`config.mk`:
```
export PLATFORM = asap7
export DESIGN_NAME = mem_access_unit_flat
export DESIGN_NICKNAME = d
export VERILOG_FILES = /design/src/rtl/mem_access_unit_if.sv /design/src/rtl/mem_access_unit.sv /design/src/flat_wrapper.sv
export SDC_FILE = /design/constraint.sdc
export NUM_CORES = 1
export LEC_CHECK = 0
export BUFFER_PORTS_ARGS = -buffer_cell BUFx2_ASAP7_75t_R
export CAP_MARGIN = 40
export CORE_ASPECT_RATIO = 0.6
export CORE_MARGIN = 3
export CORE_UTILIZATION = 45
export CORNER = TC
export DETAILED_ROUTE_END_ITERATION = 8
export PLACE_DENSITY_LB_ADDON = 0.08
export SLEW_MARGIN = 20
export SYNTH_ARGS = -nofsm -noshare
export SYNTH_HDL_FRONTEND = slang
export SYNTH_SLANG_ARGS = --single-unit
```
`constraint.sdc`:
```
# times in ps, capacitances in fF
create_clock -name CLK -period 390 [get_ports CLK]
set_input_delay 78 -clock CLK [delete_from_list [all_inputs] [get_ports CLK]]
set_output_delay 78 -clock CLK [all_outputs]
set_load 1 [all_outputs]
```
`src/rtl/mem_access_unit_if.sv`:
```
// rtl/mem_access_unit_if.sv - pipeline and data-memory signal bundle for mem_access_unit
//
// Purpose: groups the EX/MEM inputs, the MEM/WB load result, the pipeline stall
//          and the word-wide data-memory handshake into one bundle.
// Optional feature macro: MISALIGN_TRAP_EN (adds MISALIGNED).
// Signals:
//   IN_ADDRESS[ADDR_WIDTH]    byte address from EX/MEM
//   IN_WRITE_DATA[32]         store data from EX/MEM
//   IN_READ_WRITE[4]          memory op code from EX/MEM
//   BUSYWAIT                  stall request to PC and pipeline registers
//   OUT_LOAD_DATA[32]         extended load result
//   MEM_READ / MEM_WRITE      memory requests
//   MEM_ADDRESS[ADDR_WIDTH-2] word address
//   MEM_WRITEDATA[32]         lane-positioned store data
//   MEM_BYTE_EN[4]            write byte lanes
//   MEM_READDATA[32]          memory read word
//   MEM_BUSYWAIT              memory busy
//   MISALIGNED                misaligned-access flag (MISALIGN_TRAP_EN only)
// Modports: slave = the load/store unit, master = its environment.

interface mem_access_unit_if #(
   parameter int ADDR_WIDTH = 32
);
   logic [ADDR_WIDTH-1:0] IN_ADDRESS;
   logic [31:0]           IN_WRITE_DATA;
   logic [3:0]            IN_READ_WRITE;
   logic                  BUSYWAIT;
   logic [31:0]           OUT_LOAD_DATA;
   logic                  MEM_READ;
   logic                  MEM_WRITE;
   logic [ADDR_WIDTH-3:0] MEM_ADDRESS;
   logic [31:0]           MEM_WRITEDATA;
   logic [3:0]            MEM_BYTE_EN;
   logic [31:0]           MEM_READDATA;
   logic                  MEM_BUSYWAIT;
`ifdef MISALIGN_TRAP_EN
   logic                  MISALIGNED;
`endif

   modport slave (
      input  IN_ADDRESS,
      input  IN_WRITE_DATA,
      input  IN_READ_WRITE,
      input  MEM_READDATA,
      input  MEM_BUSYWAIT,
      output BUSYWAIT,
      output OUT_LOAD_DATA,
      output MEM_READ,
      output MEM_WRITE,
      output MEM_ADDRESS,
      output MEM_WRITEDATA,
      output MEM_BYTE_EN
`ifdef MISALIGN_TRAP_EN
      ,
      output MISALIGNED
`endif
   );

   modport master (
      output IN_ADDRESS,
      output IN_WRITE_DATA,
      output IN_READ_WRITE,
      output MEM_READDATA,
      output MEM_BUSYWAIT,
      input  BUSYWAIT,
      input  OUT_LOAD_DATA,
      input  MEM_READ,
      input  MEM_WRITE,
      input  MEM_ADDRESS,
      input  MEM_WRITEDATA,
      input  MEM_BYTE_EN
`ifdef MISALIGN_TRAP_EN
      ,
      input  MISALIGNED
`endif
   );
endinterface

```
`src/rtl/mem_access_unit.sv`:
```
// rtl/mem_access_unit.sv - load/store unit for the RV32IM MEM stage
//
// Purpose: performs one byte/halfword/word access per EX/MEM op against a
//          word-wide data memory with a variable-latency handshake, stalls the
//          pipeline via BUSYWAIT for the whole access, and returns a sign- or
//          zero-extended load result.
// Optional feature macro: MISALIGN_TRAP_EN
//   defined   : misaligned half/word accesses issue no memory request, take a
//               single stall cycle and raise MISALIGNED during DONE.
//   undefined : offending low address bits are ignored.
// Ports:
//   CLK    pipeline clock, rising edge
//   RESET  synchronous, active-high
//   bus    mem_access_unit_if.slave (EX/MEM inputs, stall, load result,
//          data-memory request/response)

module mem_access_unit #(
   parameter int ADDR_WIDTH = 32
) (
   input  logic                CLK,
   input  logic                RESET,
   mem_access_unit_if.slave    bus
);

   typedef enum logic [1:0] {
      S_IDLE   = 2'd0,
      S_ACCESS = 2'd1,
      S_DONE   = 2'd2
   } state_t;

   localparam logic [1:0] SZ_BYTE = 2'd0;
   localparam logic [1:0] SZ_HALF = 2'd1;
   localparam logic [1:0] SZ_WORD = 2'd2;

   state_t r_state;
   state_t w_next_state;

   logic                  r_mem_read;
   logic                  r_mem_write;
   logic [ADDR_WIDTH-3:0] r_mem_address;
   logic [31:0]           r_mem_writedata;
   logic [3:0]            r_mem_byte_en;
   logic [31:0]           r_load_data;
   logic [2:0]            r_ld_f3;
   logic [1:0]            r_off;

   logic [2:0]  w_f3;
   logic        w_is_load;
   logic        w_is_store;
   logic        w_valid;
   logic [1:0]  w_size;
   logic        w_issue;
   logic [3:0]  w_byte_en;
   logic [31:0] w_wdata;
   logic [7:0]  w_ld_byte;
   logic [15:0] w_ld_half;
   logic [31:0] w_load_ext;
   logic        w_busywait;

`ifdef MISALIGN_TRAP_EN
   logic        r_misaligned;
   logic        w_misaligned;
   logic        w_trap;
`endif

   assign w_f3 = bus.IN_READ_WRITE[2:0];

   // Op decode; any code outside the legal load/store set is idle.
   always_comb begin
      w_is_load  = 1'b0;
      w_is_store = 1'b0;
      w_size     = SZ_BYTE;
      if (bus.IN_READ_WRITE[3]) begin
         case (w_f3)
            3'b000, 3'b100: begin w_is_load = 1'b1; w_size = SZ_BYTE; end
            3'b001, 3'b101: begin w_is_load = 1'b1; w_size = SZ_HALF; end
            3'b010:         begin w_is_load = 1'b1; w_size = SZ_WORD; end
            default: ;
         endcase
      end else begin
         case (w_f3)
            3'b001: begin w_is_store = 1'b1; w_size = SZ_BYTE; end
            3'b010: begin w_is_store = 1'b1; w_size = SZ_HALF; end
            3'b011: begin w_is_store = 1'b1; w_size = SZ_WORD; end
            default: ;
         endcase
      end
   end

   assign w_valid = w_is_load | w_is_store;

`ifdef MISALIGN_TRAP_EN
   assign w_misaligned = ((w_size == SZ_HALF) && bus.IN_ADDRESS[0]) ||
                         ((w_size == SZ_WORD) && (bus.IN_ADDRESS[1:0] != 2'b00));
   assign w_trap  = w_valid & w_misaligned;
   assign w_issue = w_valid & ~w_misaligned;
`else
   assign w_issue = w_valid;
`endif

   // Store lane steering: data is replicated across lanes so the byte
   // enables alone pick the destination bytes.
   always_comb begin
      w_byte_en = 4'b0000;
      w_wdata   = 32'h0;
      if (w_is_store) begin
         case (w_size)
            SZ_BYTE: begin
               w_byte_en = 4'b0001 << bus.IN_ADDRESS[1:0];
               w_wdata   = {4{bus.IN_WRITE_DATA[7:0]}};
            end
            SZ_HALF: begin
               w_byte_en = bus.IN_ADDRESS[1] ? 4'b1100 : 4'b0011;
               w_wdata   = {2{bus.IN_WRITE_DATA[15:0]}};
            end
            default: begin
               w_byte_en = 4'b1111;
               w_wdata   = bus.IN_WRITE_DATA;
            end
         endcase
      end
   end

   // Load extraction uses the offset and funct3 captured at issue.
   always_comb begin
      w_ld_byte  = 8'h0;
      w_ld_half  = 16'h0;
      w_load_ext = 32'h0;
      case (r_off)
         2'd0:    w_ld_byte = bus.MEM_READDATA[7:0];
         2'd1:    w_ld_byte = bus.MEM_READDATA[15:8];
         2'd2:    w_ld_byte = bus.MEM_READDATA[23:16];
         default: w_ld_byte = bus.MEM_READDATA[31:24];
      endcase
      w_ld_half = r_off[1] ? bus.MEM_READDATA[31:16] : bus.MEM_READDATA[15:0];
      case (r_ld_f3[1:0])
         2'b00:   w_load_ext = r_ld_f3[2] ? {24'h0, w_ld_byte}
                                          : {{24{w_ld_byte[7]}}, w_ld_byte};
         2'b01:   w_load_ext = r_ld_f3[2] ? {16'h0, w_ld_half}
                                          : {{16{w_ld_half[15]}}, w_ld_half};
         default: w_load_ext = bus.MEM_READDATA;
      endcase
   end

   // FSM: state register
   always_ff @(posedge CLK) begin
      if (RESET) begin
         r_state <= S_IDLE;
      end else begin
         r_state <= w_next_state;
      end
   end

   // FSM: next state. DONE always returns to IDLE so identical back-to-back
   // ops are still seen as new accesses.
   always_comb begin
      w_next_state = r_state;
      case (r_state)
         S_IDLE: begin
`ifdef MISALIGN_TRAP_EN
            if (w_trap) begin
               w_next_state = S_DONE;
            end else if (w_issue) begin
               w_next_state = S_ACCESS;
            end
`else
            if (w_issue) begin
               w_next_state = S_ACCESS;
            end
`endif
         end
         S_ACCESS: begin
            if (!bus.MEM_BUSYWAIT) begin
               w_next_state = S_DONE;
            end
         end
         S_DONE:  w_next_state = S_IDLE;
         default: w_next_state = S_IDLE;
      endcase
   end

   // FSM: outputs. The stall is raised combinationally in IDLE so the
   // pipeline holds from the very cycle the op appears; DONE releases it.
   always_comb begin
      w_busywait = 1'b0;
      if (!RESET) begin
         case (r_state)
            S_IDLE:   w_busywait = w_valid;
            S_ACCESS: w_busywait = 1'b1;
            default:  w_busywait = 1'b0;
         endcase
      end
   end

   // Memory-side registers and the load result.
   always_ff @(posedge CLK) begin
      if (RESET) begin
         r_mem_read      <= 1'b0;
         r_mem_write     <= 1'b0;
         r_mem_address   <= '0;
         r_mem_writedata <= 32'h0;
         r_mem_byte_en   <= 4'b0000;
         r_load_data     <= 32'h0;
         r_ld_f3         <= 3'b000;
         r_off           <= 2'b00;
`ifdef MISALIGN_TRAP_EN
         r_misaligned    <= 1'b0;
`endif
      end else begin
         case (r_state)
            S_IDLE: begin
               if (w_issue) begin
                  r_mem_read      <= w_is_load;
                  r_mem_write     <= w_is_store;
                  r_mem_address   <= bus.IN_ADDRESS[ADDR_WIDTH-1:2];
                  r_mem_writedata <= w_wdata;
                  r_mem_byte_en   <= w_byte_en;
                  r_ld_f3         <= w_f3;
                  r_off           <= bus.IN_ADDRESS[1:0];
               end
`ifdef MISALIGN_TRAP_EN
               if (w_trap) begin
                  r_misaligned <= 1'b1;
                  if (w_is_load) begin
                     r_load_data <= 32'h0;
                  end
               end
`endif
            end
            S_ACCESS: begin
               if (!bus.MEM_BUSYWAIT) begin
                  r_mem_read  <= 1'b0;
                  r_mem_write <= 1'b0;
                  if (r_mem_read) begin
                     r_load_data <= w_load_ext;
                  end
               end
            end
            S_DONE: begin
`ifdef MISALIGN_TRAP_EN
               r_misaligned <= 1'b0;
`endif
            end
            default: ;
         endcase
      end
   end

   assign bus.BUSYWAIT      = w_busywait;
   assign bus.OUT_LOAD_DATA = r_load_data;
   assign bus.MEM_READ      = r_mem_read;
   assign bus.MEM_WRITE     = r_mem_write;
   assign bus.MEM_ADDRESS   = r_mem_address;
   assign bus.MEM_WRITEDATA = r_mem_writedata;
   assign bus.MEM_BYTE_EN   = r_mem_byte_en;
`ifdef MISALIGN_TRAP_EN
   assign bus.MISALIGNED    = r_misaligned;
`endif

endmodule
```
`src/flat_wrapper.sv`:
```
// flat-port wrapper written by rule: the top's interface ports become plain ports
module mem_access_unit_flat 
#(
   parameter int ADDR_WIDTH = 32
)
  (CLK, RESET, bus_IN_ADDRESS, bus_IN_WRITE_DATA, bus_IN_READ_WRITE, bus_MEM_READDATA, bus_MEM_BUSYWAIT, bus_BUSYWAIT, bus_OUT_LOAD_DATA, bus_MEM_READ, bus_MEM_WRITE, bus_MEM_ADDRESS, bus_MEM_WRITEDATA, bus_MEM_BYTE_EN);
  mem_access_unit_if #(.ADDR_WIDTH(ADDR_WIDTH)) bus_i ();
  input  logic CLK;
  input  logic RESET;
  input wire logic [$bits(bus_i.IN_ADDRESS)-1:0] bus_IN_ADDRESS;
  input wire logic [$bits(bus_i.IN_WRITE_DATA)-1:0] bus_IN_WRITE_DATA;
  input wire logic [$bits(bus_i.IN_READ_WRITE)-1:0] bus_IN_READ_WRITE;
  input wire logic [$bits(bus_i.MEM_READDATA)-1:0] bus_MEM_READDATA;
  input wire logic [$bits(bus_i.MEM_BUSYWAIT)-1:0] bus_MEM_BUSYWAIT;
  output wire logic [$bits(bus_i.BUSYWAIT)-1:0] bus_BUSYWAIT;
  output wire logic [$bits(bus_i.OUT_LOAD_DATA)-1:0] bus_OUT_LOAD_DATA;
  output wire logic [$bits(bus_i.MEM_READ)-1:0] bus_MEM_READ;
  output wire logic [$bits(bus_i.MEM_WRITE)-1:0] bus_MEM_WRITE;
  output wire logic [$bits(bus_i.MEM_ADDRESS)-1:0] bus_MEM_ADDRESS;
  output wire logic [$bits(bus_i.MEM_WRITEDATA)-1:0] bus_MEM_WRITEDATA;
  output wire logic [$bits(bus_i.MEM_BYTE_EN)-1:0] bus_MEM_BYTE_EN;
  assign bus_i.IN_ADDRESS = bus_IN_ADDRESS;
  assign bus_i.IN_WRITE_DATA = bus_IN_WRITE_DATA;
  assign bus_i.IN_READ_WRITE = bus_IN_READ_WRITE;
  assign bus_i.MEM_READDATA = bus_MEM_READDATA;
  assign bus_i.MEM_BUSYWAIT = bus_MEM_BUSYWAIT;
  assign bus_BUSYWAIT = bus_i.BUSYWAIT;
  assign bus_OUT_LOAD_DATA = bus_i.OUT_LOAD_DATA;
  assign bus_MEM_READ = bus_i.MEM_READ;
  assign bus_MEM_WRITE = bus_i.MEM_WRITE;
  assign bus_MEM_ADDRESS = bus_i.MEM_ADDRESS;
  assign bus_MEM_WRITEDATA = bus_i.MEM_WRITEDATA;
  assign bus_MEM_BYTE_EN = bus_i.MEM_BYTE_EN;
  mem_access_unit #(.ADDR_WIDTH(ADDR_WIDTH)) u_core (.CLK(CLK), .RESET(RESET), .bus(bus_i));
endmodule
```
After elaboration in Yosys (flattened, before gate mapping)
Cells that the tools add are included.
{"block": "word_totals", "output_inout_bits": 101, "in_bits": 103, "elab_cells": 64, "reg_bits": 107}
{"block": "op_classes", "mux": 27, "n_shift": 1, "reduce_logical": 13, "n_bitwise": 2, "n_eq_ne": 12}
{"cell": "$pmux W32 S2", "n": 2}
{"cell": "$mux W32", "n": 3}
{"cell": "$pmux W8 S3", "n": 1}
{"cell": "$mux W16", "n": 1}
{"cell": "$pmux W2 S2", "n": 3}
{"cell": "$eq A2 B1 Y1 const B", "n": 4}
{"cell": "$logic_not A2 Y1", "n": 4}
{"cell": "$mux W1", "n": 8}
{"cell": "$mux W4", "n": 2}
{"cell": "$pmux W4 S2", "n": 1}
{"cell": "$eq A3 B2 Y1 const B", "n": 2}
{"cell": "$eq A3 B3 Y1 const B", "n": 2}
{"cell": "$mux W2", "n": 3}
{"cell": "$pmux W1 S2", "n": 3}
{"cell": "$reduce_and A3 Y1", "n": 2}
{"cell": "$reduce_or A5 Y1", "n": 1}
{"cell": "$reduce_and A2 Y1", "n": 2}
{"cell": "$shl A1 B2 Y4 const A", "n": 1}
{"cell": "$eq A3 B1 Y1 const B", "n": 1}
{"cell": "$logic_not A3 Y1", "n": 1}
{"cell": "$reduce_or A3 Y1", "n": 1}
{"cell": "$eq A2 B2 Y1 const B", "n": 1}
{"cell": "$ne A2 B1 Y1 const B", "n": 1}
{"cell": "$ne A2 B2 Y1 const B", "n": 1}
{"cell": "other kinds (4)", "n": 4}

Depth between registers and ports, before layout
Gate-level depths: netlist of the first run.
{"block": "depth", "depth_word": 7, "ltp_mapped": 7, "mapped_depth_nobuf": 5}

Least setup slack after synthesis of the first run
OpenSTA, ideal clock, no wires.
{"block": "synth_timing", "path_kind": "input -> output", "from": "input port RESET", "to": "output port bus_BUSYWAIT", "required_ps": 312.0, "cell_stages": 5, "n_path_buf": 3, "setup_slack_ps": 102.5, "t_arrival_ps": 209.5, "cell_sequence": "BUFx2 > INVx1 > BUFx2 > BUFx2 > AND3x1"}
{"block": "synth_via", "elab_chain_len": 1}
{"item": "start: declaration", "line": "flat_wrapper.sv:9", "text": "input logic RESET;"}
{"item": "$mux W1", "line": "mem_access_unit.sv:186", "text": "if (!RESET) begin"}
{"item": "end: declaration", "line": "flat_wrapper.sv:15", "text": "output wire logic [$bits(bus_i.BUSYWAIT)-1:0] bus_BUSYWAIT;"}
No other way between the ends.

Final worst setup path of the first run
{"block": "layout_timing", "from": "register u_core.r_off[1]", "to": "register u_core.r_load_data[30] (netlist: u_core.bus.OUT_LOAD_DATA[30])"}
{"block": "layout_via", "elab_chain_len": 4, "word_cells_on_any_way": 8, "classes_between": "eq/ne: 2; mux: 5; reduce/logical: 1"}
{"item": "start: declaration", "line": "mem_access_unit.sv:45", "text": "logic [1:0] r_off;"}
{"item": "start signal: assignment", "line": "mem_access_unit.sv:219", "text": "r_off <= bus.IN_ADDRESS[1:0];"}
{"item": "$eq A2 B2 Y1 (tied with other cells)", "line": "mem_access_unit.sv:129", "text": "case (r_off)"}
{"item": "$pmux W8 S3", "line": "mem_access_unit.sv:129"}
{"item": "$mux W32", "line": "mem_access_unit.sv:137", "text": "2'b00: w_load_ext = r_ld_f3[2] ? {24'h0, w_ld_byte}"}
{"item": "$pmux W32 S2 (*)", "line": "mem_access_unit.sv:136", "text": "case (r_ld_f3[1:0])"}
{"item": "end signal: assignment", "line": "mem_access_unit.sv:235", "text": "r_load_data <= w_load_ext;"}
{"item": "end: declaration", "line": "mem_access_unit.sv:43", "text": "logic [31:0] r_load_data;"}
Every way passes the cells marked *; elsewhere a longest branch is shown, timed or not.
A chain may end at the register's enable or synchronous reset.

==> results of run 1 <==
==> routing by layer <==
layer | routed length (um) | vias up | share of wire, % | track usage [%]
M7 | 0 | - | 0 | 0
M3 | 805 | 475 | 34 | 10.6
M4 | 400 | 136 | 17 | 5.82
M2 | 896 | 3224 | 38 | 16.3
M1 | - | 2422 | - | -
M6 | 0 | 0 | 0 | 0
M5 | 279 | 2 | 12 | 5.14
==> cell usage after synthesis (15+ instances only) <==
library cell / instances
NAND2x1: 31
AO32x1: 21
AND3x1: 27
OA211x2: 44
AND2x2: 41
BUFx2: 33
AOI221x1: 24
AO22x1: 15
OR2x2: 31
AO21x1: 23
DFFHQNx1: 107
OA21x2: 39
INVx1: 114
==> power breakdown <==
group	internal, W	leakage, nW	switching [W]
Clock	0.0000810	2.50	0.000115
Combinational	0.0000864	58.9	0.0000858
Sequential	0.000349	23.8	0.0000106
==> flip-flops by register name, indices dropped and copies added, names as in the netlist <==
name / cells
u_core.bus.MEM_ADDRESS: 30
u_core.bus.MEM_BYTE_EN: 4
u_core.r_ld_f3: 3
u_core.bus.MEM_READ: 1
u_core.r_state: 2
u_core.bus.MEM_WRITE: 1
u_core.bus.MEM_WRITEDATA: 32
u_core.bus.OUT_LOAD_DATA: 32
u_core.r_off: 2
==> final cells by class <==
cell class | count | share of cell area, %
multi-input cells | 337 | 39.5
flip-flops and latches | 107 | 33.3
repair buffers | 213 | 16.9
inverters | 115 | 5.41
well taps | 72 | 2.24
clock buffers | 12 | 1.63
clock inverters | 4 | 1.10
==> per-stage QoR <==
stage          hold WS, ps  std cells  util [%]
5_1_grt               29.1        860      57.3
6_report              35.2        860      57.3
2_1_floorplan         56.4        604         -
3_5_place_dp          59.4        844      55.7
4_1_cts               32.0        860      57.3
3_3_place_gp          58.5        844      55.7
==> kinds of logic after synthesis <==
kind of cell | Yosys count
flops | 107
xor+xnor | 1
buf+inv | 160
simple gates | 146
compound gates | 190
==> how the worst min path moves through the flow <==
stage               slack, ps                                startpoint                                        end  cells after the start
finish                     35                      bus_MEM_READDATA[15]  u_core.bus.OUT_LOAD_DATA[15]$_SDFFE_PP0P_                      3
global route               29                      bus_MEM_READDATA[31]  u_core.bus.OUT_LOAD_DATA[31]$_SDFFE_PP0P_                      3
CTS                        32                      bus_MEM_READDATA[31]  u_core.bus.OUT_LOAD_DATA[31]$_SDFFE_PP0P_                      3
detailed placement         59  u_core.bus.OUT_LOAD_DATA[7]$_SDFFE_PP0P_   u_core.bus.OUT_LOAD_DATA[7]$_SDFFE_PP0P_                      1
global placement           59  u_core.bus.OUT_LOAD_DATA[7]$_SDFFE_PP0P_   u_core.bus.OUT_LOAD_DATA[7]$_SDFFE_PP0P_                      1
floorplan                  56  u_core.bus.OUT_LOAD_DATA[7]$_SDFFE_PP0P_   u_core.bus.OUT_LOAD_DATA[7]$_SDFFE_PP0P_                      1
==> worst max-delay path: stages, from the launching register on <==
cell and delay (ps):
DFFHQNx1 108, INVx3 37, AO21x1 40, AO22x1 32, AOI21x1 12, BUFx3 39
AOI221x1 30
==> flow_summary.json, run 1 <==
{
  "outcome": "completed",
  "ys.flop_type": "DFFHQNx1",
  "cts-hold-fix-buffers": 0,
  "layout_common_cells": "203 x BUFx2, 113 x INVx1, 107 x DFFHQNx1",
  "synth_top_area_cell": "DFFHQNx1",
  "drv_cap": 0,
  "synth_comb_area_leader": "compound AO/OA/AOI/OAI gates",
  "slew_headroom_pct": 57.4,
  "worstHoldPathType": "in -> reg",
  "grt_overflow_total": 0,
  "cts_buffers": 9,
  "timing.rr.start": "u_core.r_off[1]$_SDFFE_PP0P_",
  "syn_nets": 707,
  "avgSynthCellArea_um2": 0.128,
  "nets": 886,
  "clock_path_buffers": 2,
  "synth_compound_area_share_pct": 30.9,
  "wl_um": 2380,
  "fin_area_um2": 93.8,
  "place_ws_ps": 50.6,
  "synth_seq_area_share_pct": 40.4,
  "yosys.area_share.adder_pct": 0,
  "clkSlewWorstSetupHoldPaths_ps": 31,
  "core_area_um2": 164,
  "multiInputGateArea_um2": 37.0,
  "yosysWarnings": 1,
  "r2r_end": "u_core.bus.OUT_LOAD_DATA[30]$_SDFFE_PP0P_",
  "setup_violations": 0,
  "dr.pass1.iters": 4,
  "die_area_um2": 370,
  "required_ps": 453,
  "grt_max_degree": 56,
  "nFillCells": 949,
  "total_power_w": 0.000729,
  "r2r_slack_ps": 76,
  "final_common_cell": "BUFx2",
  "fmax_mhz": 3190,
  "die_height_um": 16.1,
  "rsz0062_at_grt": "false",
  "drtIter0Drc": 146,
  "yosysUniqueCellTypes": 30,
  "cp-start-kind": "flop",
  "root_buffer": "BUFx4",
  "irDropWorstVdd_mv": 2.37,
  "synth.top_cell.area_share_pct": 40.4,
  "yosys.area_share.simple_pct": 16.9,
  "netlist_area_um2": 77.2,
  "seq_area_um2": 31.2,
  "fin_setup_tns_ps": 0,
  "maxSlewViolCount": 0,
  "cp-end-kind": "flop",
  "clk_latency_ps": 68,
  "cts_tree": "done",
  "drive_gt1_share_pct": 49.5,
  "ant_nets": 0,
  "crit_end": "u_core.bus.OUT_LOAD_DATA[30]$_SDFFE_PP0P_",
  "crit_start": "u_core.r_off[1]$_SDFFE_PP0P_",
  "grt_pass1_vias": 5619,
  "drcViolationCount": 0,
  "vias_per_cell": 7.28,
  "antenna_cells": 0,
  "synth-xor-area-share_pct": 0.208,
  "cts_num_sinks": 107,
  "num_rows": 36,
  "dp_hpwl_um": 1930,
  "ff2ff_path_depth": 6,
  "wire_per_inst_um": 2.77,
  "hold_viol": 0,
  "start_util_pct": 47.2,
  "period_share_pct": 80.4,
  "ys_ff_latch": 107,
  "post-cts-setup-buffers": 0,
  "vias": 6259,
  "place_congestion": 0.556,
  "io_buffer_count": 203,
  "ctsResizeCount": 0,
  "grt_usage_pct": 7.53,
  "layout_min_cycle_time_ps": 314,
  "critPathMaxFanout": 18,
  "p_per_area_nw_per_um2": 7770,
  "syn_to_final_growth_pct": 21.5,
  "grt_pass1_wl_um": 3470,
  "io_pins": 204,
  "synth-async-reset-ratio_pct": 0,
  "ys_top_cells_by_area": "DFFHQNx1 40%, OA211x2 6.6%, INVx1 6.5%",
  "fp.dieW_um": 22.9,
  "htree_levels": 3,
  "p_leak_nw": 85.1,
  "max_slew.worst_pin.slew_ps": 136,
  "synthCells": 604,
  "dpl_cell_area_um2": 91.3,
  "criticalPathCategory": "reg -> reg",
  "worstPathArrival_ps": 377,
  "layout_setup_ws_ps": 76.4,
  "fin_skew_ps": 4.09
}
(Power assumes the default switching activity.)
==> run 2, diff against run 1 <==
==> constraint.sdc (replaced) <==
# times in ps, capacitances in fF
create_clock -name CLK -period 300 [get_ports CLK]
set_input_delay 60 -clock CLK [delete_from_list [all_inputs] [get_ports CLK]]
set_output_delay 60 -clock CLK [all_outputs]
set_load 1 [all_outputs]
==> run 2 against run 1 <==
Total power grew 40%. Clock power increased by 65%. Fmax up 14%. Register-to-register slack got worse by 51 ps. Critical path depth did not move. First-iteration DRC count increased by 3.4%. Via count increased by 1.9%. Critical endpoint unchanged. Final area up 1.6%. Non-clock buffer count increased by 9. Combinational power up 34%. Largest power group unchanged.
==> flow_summary.json, run 2 (synthesis gave the netlist of run 1 again) <==
{
  "max_slew.worst_pin.slew_ps": 109,
  "grt_usage_pct": 7.63,
  "post-cts-setup-buffers": 0,
  "fp.dieW_um": 22.9,
  "wl_um": 2420,
  "vias": 6380,
  "fin_skew_ps": 5.16,
  "drv_cap": 0,
  "nets": 895,
  "setup_violations": 0,
  "grt_pass1_vias": 5800,
  "cts_tree": "done",
  "cts-hold-fix-buffers": 0,
  "combPwrFrac_pct": 22.7,
  "irDropWorstVdd_mv": 4.03,
  "ant_nets": 0,
  "p_per_area_nw_per_um2": 10700,
  "multiInputGateArea_um2": 37.0,
  "grt_pass1_wl_um": 3530,
  "nFillCells": 926,
  "num_rows": 36,
  "grt_overflow_total": 0,
  "syn_to_final_growth_pct": 23.5,
  "critPathMaxStageDelay_ps": 76,
  "power.switching_w": 0.000286,
  "total_power_w": 0.00102,
  "seq_area_um2": 31.2,
  "drive_gt1_share_pct": 50.1,
  "pwr-share-clk_pct": 31.7,
  "dr.pass1.iters": 3,
  "critPathMaxFanout": 16,
  "dp_hpwl_um": 1950,
  "layout_common_cells": "203 x BUFx2, 113 x INVx1, 107 x DFFHQNx1",
  "htree_levels": 3,
  "antenna_cells": 0,
  "layout_min_cycle_time_ps": 274,
  "clkSlewWorstSetupHoldPaths_ps": 34,
  "worstPathArrival_ps": 336,
  "p_seq_share_pct": 45.6,
  "outcome": "completed",
  "p_leak_nw": 87.6,
  "required_ps": 362,
  "grt_max_degree": 48,
  "drcViolationCount": 0,
  "clk_latency_ps": 69,
  "ctsResizeCount": 0,
  "wire_per_inst_um": 2.78,
  "clock_path_buffers": 2,
  "final_common_cell": "BUFx2",
  "crit_slowest_cell": "DFFHQNx1",
  "fin_setup_tns_ps": 0,
  "io_pins": 204,
  "worstHoldPathType": "in -> reg",
  "start_util_pct": 47.2,
  "fmax_mhz": 3650,
  "vias_per_cell": 7.34,
  "maxSlewViolCount": 0,
  "die_height_um": 16.1,
  "p_int_w": 0.000734,
  "switching_share_pct": 28.1,
  "period_share_pct": 91.4,
  "crit_chain": "INVx1 -> OA21x2 -> AO22x1 -> AOI21x1 -> BUFx3 -> AOI221x1",
  "cp-end-kind": "flop",
  "cts_num_sinks": 107,
  "criticalPathCategory": "reg -> reg",
  "root_buffer": "BUFx4",
  "io_buffer_count": 203,
  "cts_buffers": 9,
  "place_congestion": 0.557,
  "drtIter0Drc": 151,
  "slew_headroom_pct": 66.0,
  "hold_viol": 0,
  "rsz0062_at_grt": "false",
  "cp-start-kind": "flop",
  "core_area_um2": 164,
  "die_area_um2": 370
}
-- run 2: worst paths after layout --
kind,startpoint,slack [ps],to,depth (start not counted)
hold reg to reg,u_core.bus.OUT_LOAD_DATA[7]$_SDFFE_PP0P_,58,u_core.bus.OUT_LOAD_DATA[7]$_SDFFE_PP0P_,1
setup / recovery,u_core.r_ld_f3[0]$_SDFFE_PP0P_,26,u_core.bus.OUT_LOAD_DATA[30]$_SDFFE_PP0P_,6
hold / removal,bus_MEM_READDATA[31],15,u_core.bus.OUT_LOAD_DATA[31]$_SDFFE_PP0P_,3
setup reg to reg,u_core.r_ld_f3[0]$_SDFFE_PP0P_,26,u_core.bus.OUT_LOAD_DATA[30]$_SDFFE_PP0P_,6
-- run 2: through the flow --
step	hold slack [ps]	utilization [%]	instances	worst slack, ps	instance area [um2]
2_1_floorplan	56.4	-	604	45.0	77.2
6_report	14.5	58.2	869	25.8	95.4
4_1_cts	12.3	58.2	869	28.2	95.4
3_3_place_gp	59.0	56.2	853	14.9	92.0
5_1_grt	10.7	58.2	869	18.5	95.4
3_5_place_dp	58.8	56.2	853	10.8	92.0
-- run 2: worst max-delay path, delay by kind of cell, from the launching register on --
family / cells / cell delay, ps
compound gates: 4 / 104
buf+inv: 2 / 80
flops: 1 / 76
-- run 2: area by class of cell --
class,count,area share (%)
multi-input cells,337,38.8
flip-flops and latches,107,32.7
repair buffers,222,17.4
inverters,115,5.32
clock buffers,12,2.34
well taps,72,2.20
clock inverters,4,1.15
-- run 2: routing by layer --
metal	part of all wire, %	wire length [um]	GRT usage (%)
M2	38	917	16.6
M3	35	838	11.0
M4	16	396	5.80
M5	11	262	4.89
M6	0	0	0
M7	0	0	0
-- run 2: power groups by stage --
stage,Sequential [W],Combinational [W],Clock (W)
CTS,0.000465,0.000233,0.000327
global placement,0.000484,0.000230,0
finish,0.000465,0.000231,0.000324
global route,0.000466,0.000245,0.000339
floorplan,0.000482,0.000166,0
detailed placement,0.000484,0.000232,0
==> run 3, diff against run 2 <==
==> constraint.sdc (replaced) <==
# times in ps, capacitances in fF
create_clock -name CLK -period 265 [get_ports CLK]
set_input_delay 53 -clock CLK [delete_from_list [all_inputs] [get_ports CLK]]
set_output_delay 53 -clock CLK [all_outputs]
set_load 1 [all_outputs]
==> run 3 against run 2 <==
Count of clock-buffer cells in the layout unchanged. First-iteration DRC count grew 28%. Total power rose by 6.2%. Clock skew is 0.30 ps lower. Largest cell class unchanged. Largest power group unchanged.
==> flow_summary.json, run 3 (synthesis gave the netlist of run 1 again) <==
{
  "outcome": "completed",
  "crit_end": "bus_BUSYWAIT",
  "worstHoldPathType": "in -> reg",
  "num_rows": 36,
  "power.switching_w": 0.000311,
  "critical_path_depth": 7,
  "combPwrFrac_pct": 25.2,
  "worstPathArrival_ps": 205,
  "top_usage_layer": "M2",
  "slew_headroom_pct": 66.7,
  "fp.dieW_um": 22.9,
  "p_per_area_nw_per_um2": 11300,
  "htree_levels": 3,
  "fin_skew_ps": 4.87,
  "grt_pass1_vias": 5900,
  "dr.pass1.iters": 4,
  "criticalPathCategory": "in -> out",
  "core_area_um2": 164,
  "cts_tree": "done",
  "setup_violations": 0,
  "die_height_um": 16.1,
  "grt_pass1_wl_um": 3520,
  "ff2ff_path_depth": 6,
  "wl_m2_um": 916,
  "vias": 6408,
  "p_int_w": 0.000772,
  "use_m2_pct": 16.3,
  "r2r_end": "u_core.bus.OUT_LOAD_DATA[24]$_SDFFE_PP0P_",
  "start_util_pct": 47.2,
  "routed-wl-m3_um": 836,
  "crit_start": "bus_IN_READ_WRITE[0]",
  "min_from": "bus_MEM_READDATA[20]",
  "io_pins": 204,
  "hold_slack_ps": 8.60,
  "r2r_slack_ps": 7,
  "crit_slowest_cell": "AND3x1",
  "clkSlewWorstSetupHoldPaths_ps": 32,
  "final_common_cell": "BUFx2",
  "layout_min_cycle_time_ps": 258,
  "critPathMaxStageDelay_ps": 27,
  "cp-end-kind": "primary output",
  "ant_nets": 0,
  "required_ps": 212,
  "place_congestion": 0.557,
  "dpl_cell_area_um2": 93.6,
  "io_buffer_count": 203,
  "period_share_pct": 97.4,
  "antenna_cells": 0,
  "irDropWorstVdd_mv": 3.82,
  "p_leak_nw": 89.2,
  "cts_num_sinks": 107,
  "layout_setup_ws_ps": 6.86,
  "grt_usage_pct": 7.64,
  "die_area_um2": 370,
  "cp_common_cell": "BUFx3",
  "critPathMaxFanout": 4,
  "layout_common_cells": "203 x BUFx2, 113 x INVx1, 106 x DFFHQNx1",
  "grt_max_degree": 44,
  "pwr-share-clk_pct": 26.2,
  "max_slew.worst_pin.slew_ps": 106,
  "fmax_mhz": 3870,
  "drcViolationCount": 0,
  "cts_buffers": 9,
  "hold_viol": 0,
  "vias_per_cell": 7.27,
  "nets": 907,
  "clock_path_buffers": 2,
  "drv_cap": 0,
  "drtIter0Drc": 194,
  "crit_chain": "BUFx2 -> AND2x4 -> AO22x2 -> BUFx3 -> OAI21x1 -> AND3x1 -> BUFx3",
  "wl_m4_um": 390,
  "p_seq_share_pct": 48.5,
  "clk_latency_ps": 68,
  "path_delay_family": "buffers and inverters",
  "dp_hpwl_um": 1970,
  "maxSlewViolCount": 0,
  "grt_use_m3_pct": 11.1,
  "drive_gt1_share_pct": 50.9,
  "cp-start-kind": "input port",
  "use_m4_pct": 5.90,
  "timing.rr.start": "u_core.r_off[1]$_SDFFE_PP0P_",
  "wl_um": 2410,
  "cts-hold-fix-buffers": 0,
  "fin_area_um2": 95.6,
  "fin_setup_tns_ps": 0,
  "syn_to_final_growth_pct": 23.8,
  "cp_num_buf_inv": 3,
  "place_ws_ps": -1.26,
  "wire_per_inst_um": 2.74,
  "root_buffer": "BUFx4",
  "switching_share_pct": 28.7,
  "grt_overflow_total": 0
}
-- run 3: worst min path at each step --
stage,to,cells after the start
after floorplan,u_core.bus.OUT_LOAD_DATA[7]$_SDFFE_PP0P_,1
after global placement,u_core.bus.OUT_LOAD_DATA[7]$_SDFFE_PP0P_,1
after detailed placement,u_core.bus.OUT_LOAD_DATA[7]$_SDFFE_PP0P_,1
after CTS,u_core.bus.OUT_LOAD_DATA[10]$_SDFFE_PP0P_,3
after global routing,u_core.bus.OUT_LOAD_DATA[15]$_SDFFE_PP0P_,3
final,u_core.bus.OUT_LOAD_DATA[20]$_SDFFE_PP0P_,3
-- run 3: stage by stage --
step,power (W),util (%),cells
after global placement,0.000817,57.1,864
after floorplan,0.000734,-,604
final,0.00108,58.4,881
after detailed placement,0.000820,57.1,864
after CTS,0.00109,58.3,880
after global routing,0.00112,58.4,881
-- run 3: power by group through the flow --
| stage | combinational, W | clock, W | sequential (W) |
|---|---|---|---|
| final | 0.000273 | 0.000284 | 0.000526 |
| after global routing | 0.000289 | 0.000299 | 0.000527 |
| after CTS | 0.000274 | 0.000287 | 0.000526 |
| after detailed placement | 0.000273 | 0 | 0.000547 |
| after global placement | 0.000270 | 0 | 0.000547 |
| after floorplan | 0.000188 | 0 | 0.000546 |
-- run 3: area by class of cell --
type	count	area (um2)
repair buffers	234	18.3
clock inverters	4	0.365
flip-flops and latches	107	31.2
multi-input cells	337	37.0
well taps	72	2.10
fillers	909	68.1
clock buffers	12	1.55
inverters	115	5.07
-- run 3: tightest hold or removal path, cell delays in order --
cell and delay (ps):
BUFx2 16, NAND2x1 10, AOI221x1 14
-- run 3: repair_timing --
item | CTS | global route
setup buffers | 0 | 1
gates resized for setup | 0 | 2
endpoints found under the setup margin | 0 | 10
-- run 3: metal layers --
layer / vias to the layer above / part of all wire (%)
M1: 2464 / -
M2: 3319 / 38
M3: 490 / 35
M4: 133 / 16
M5: 2 / 11
M6: 0 / 0
M7: - / 0
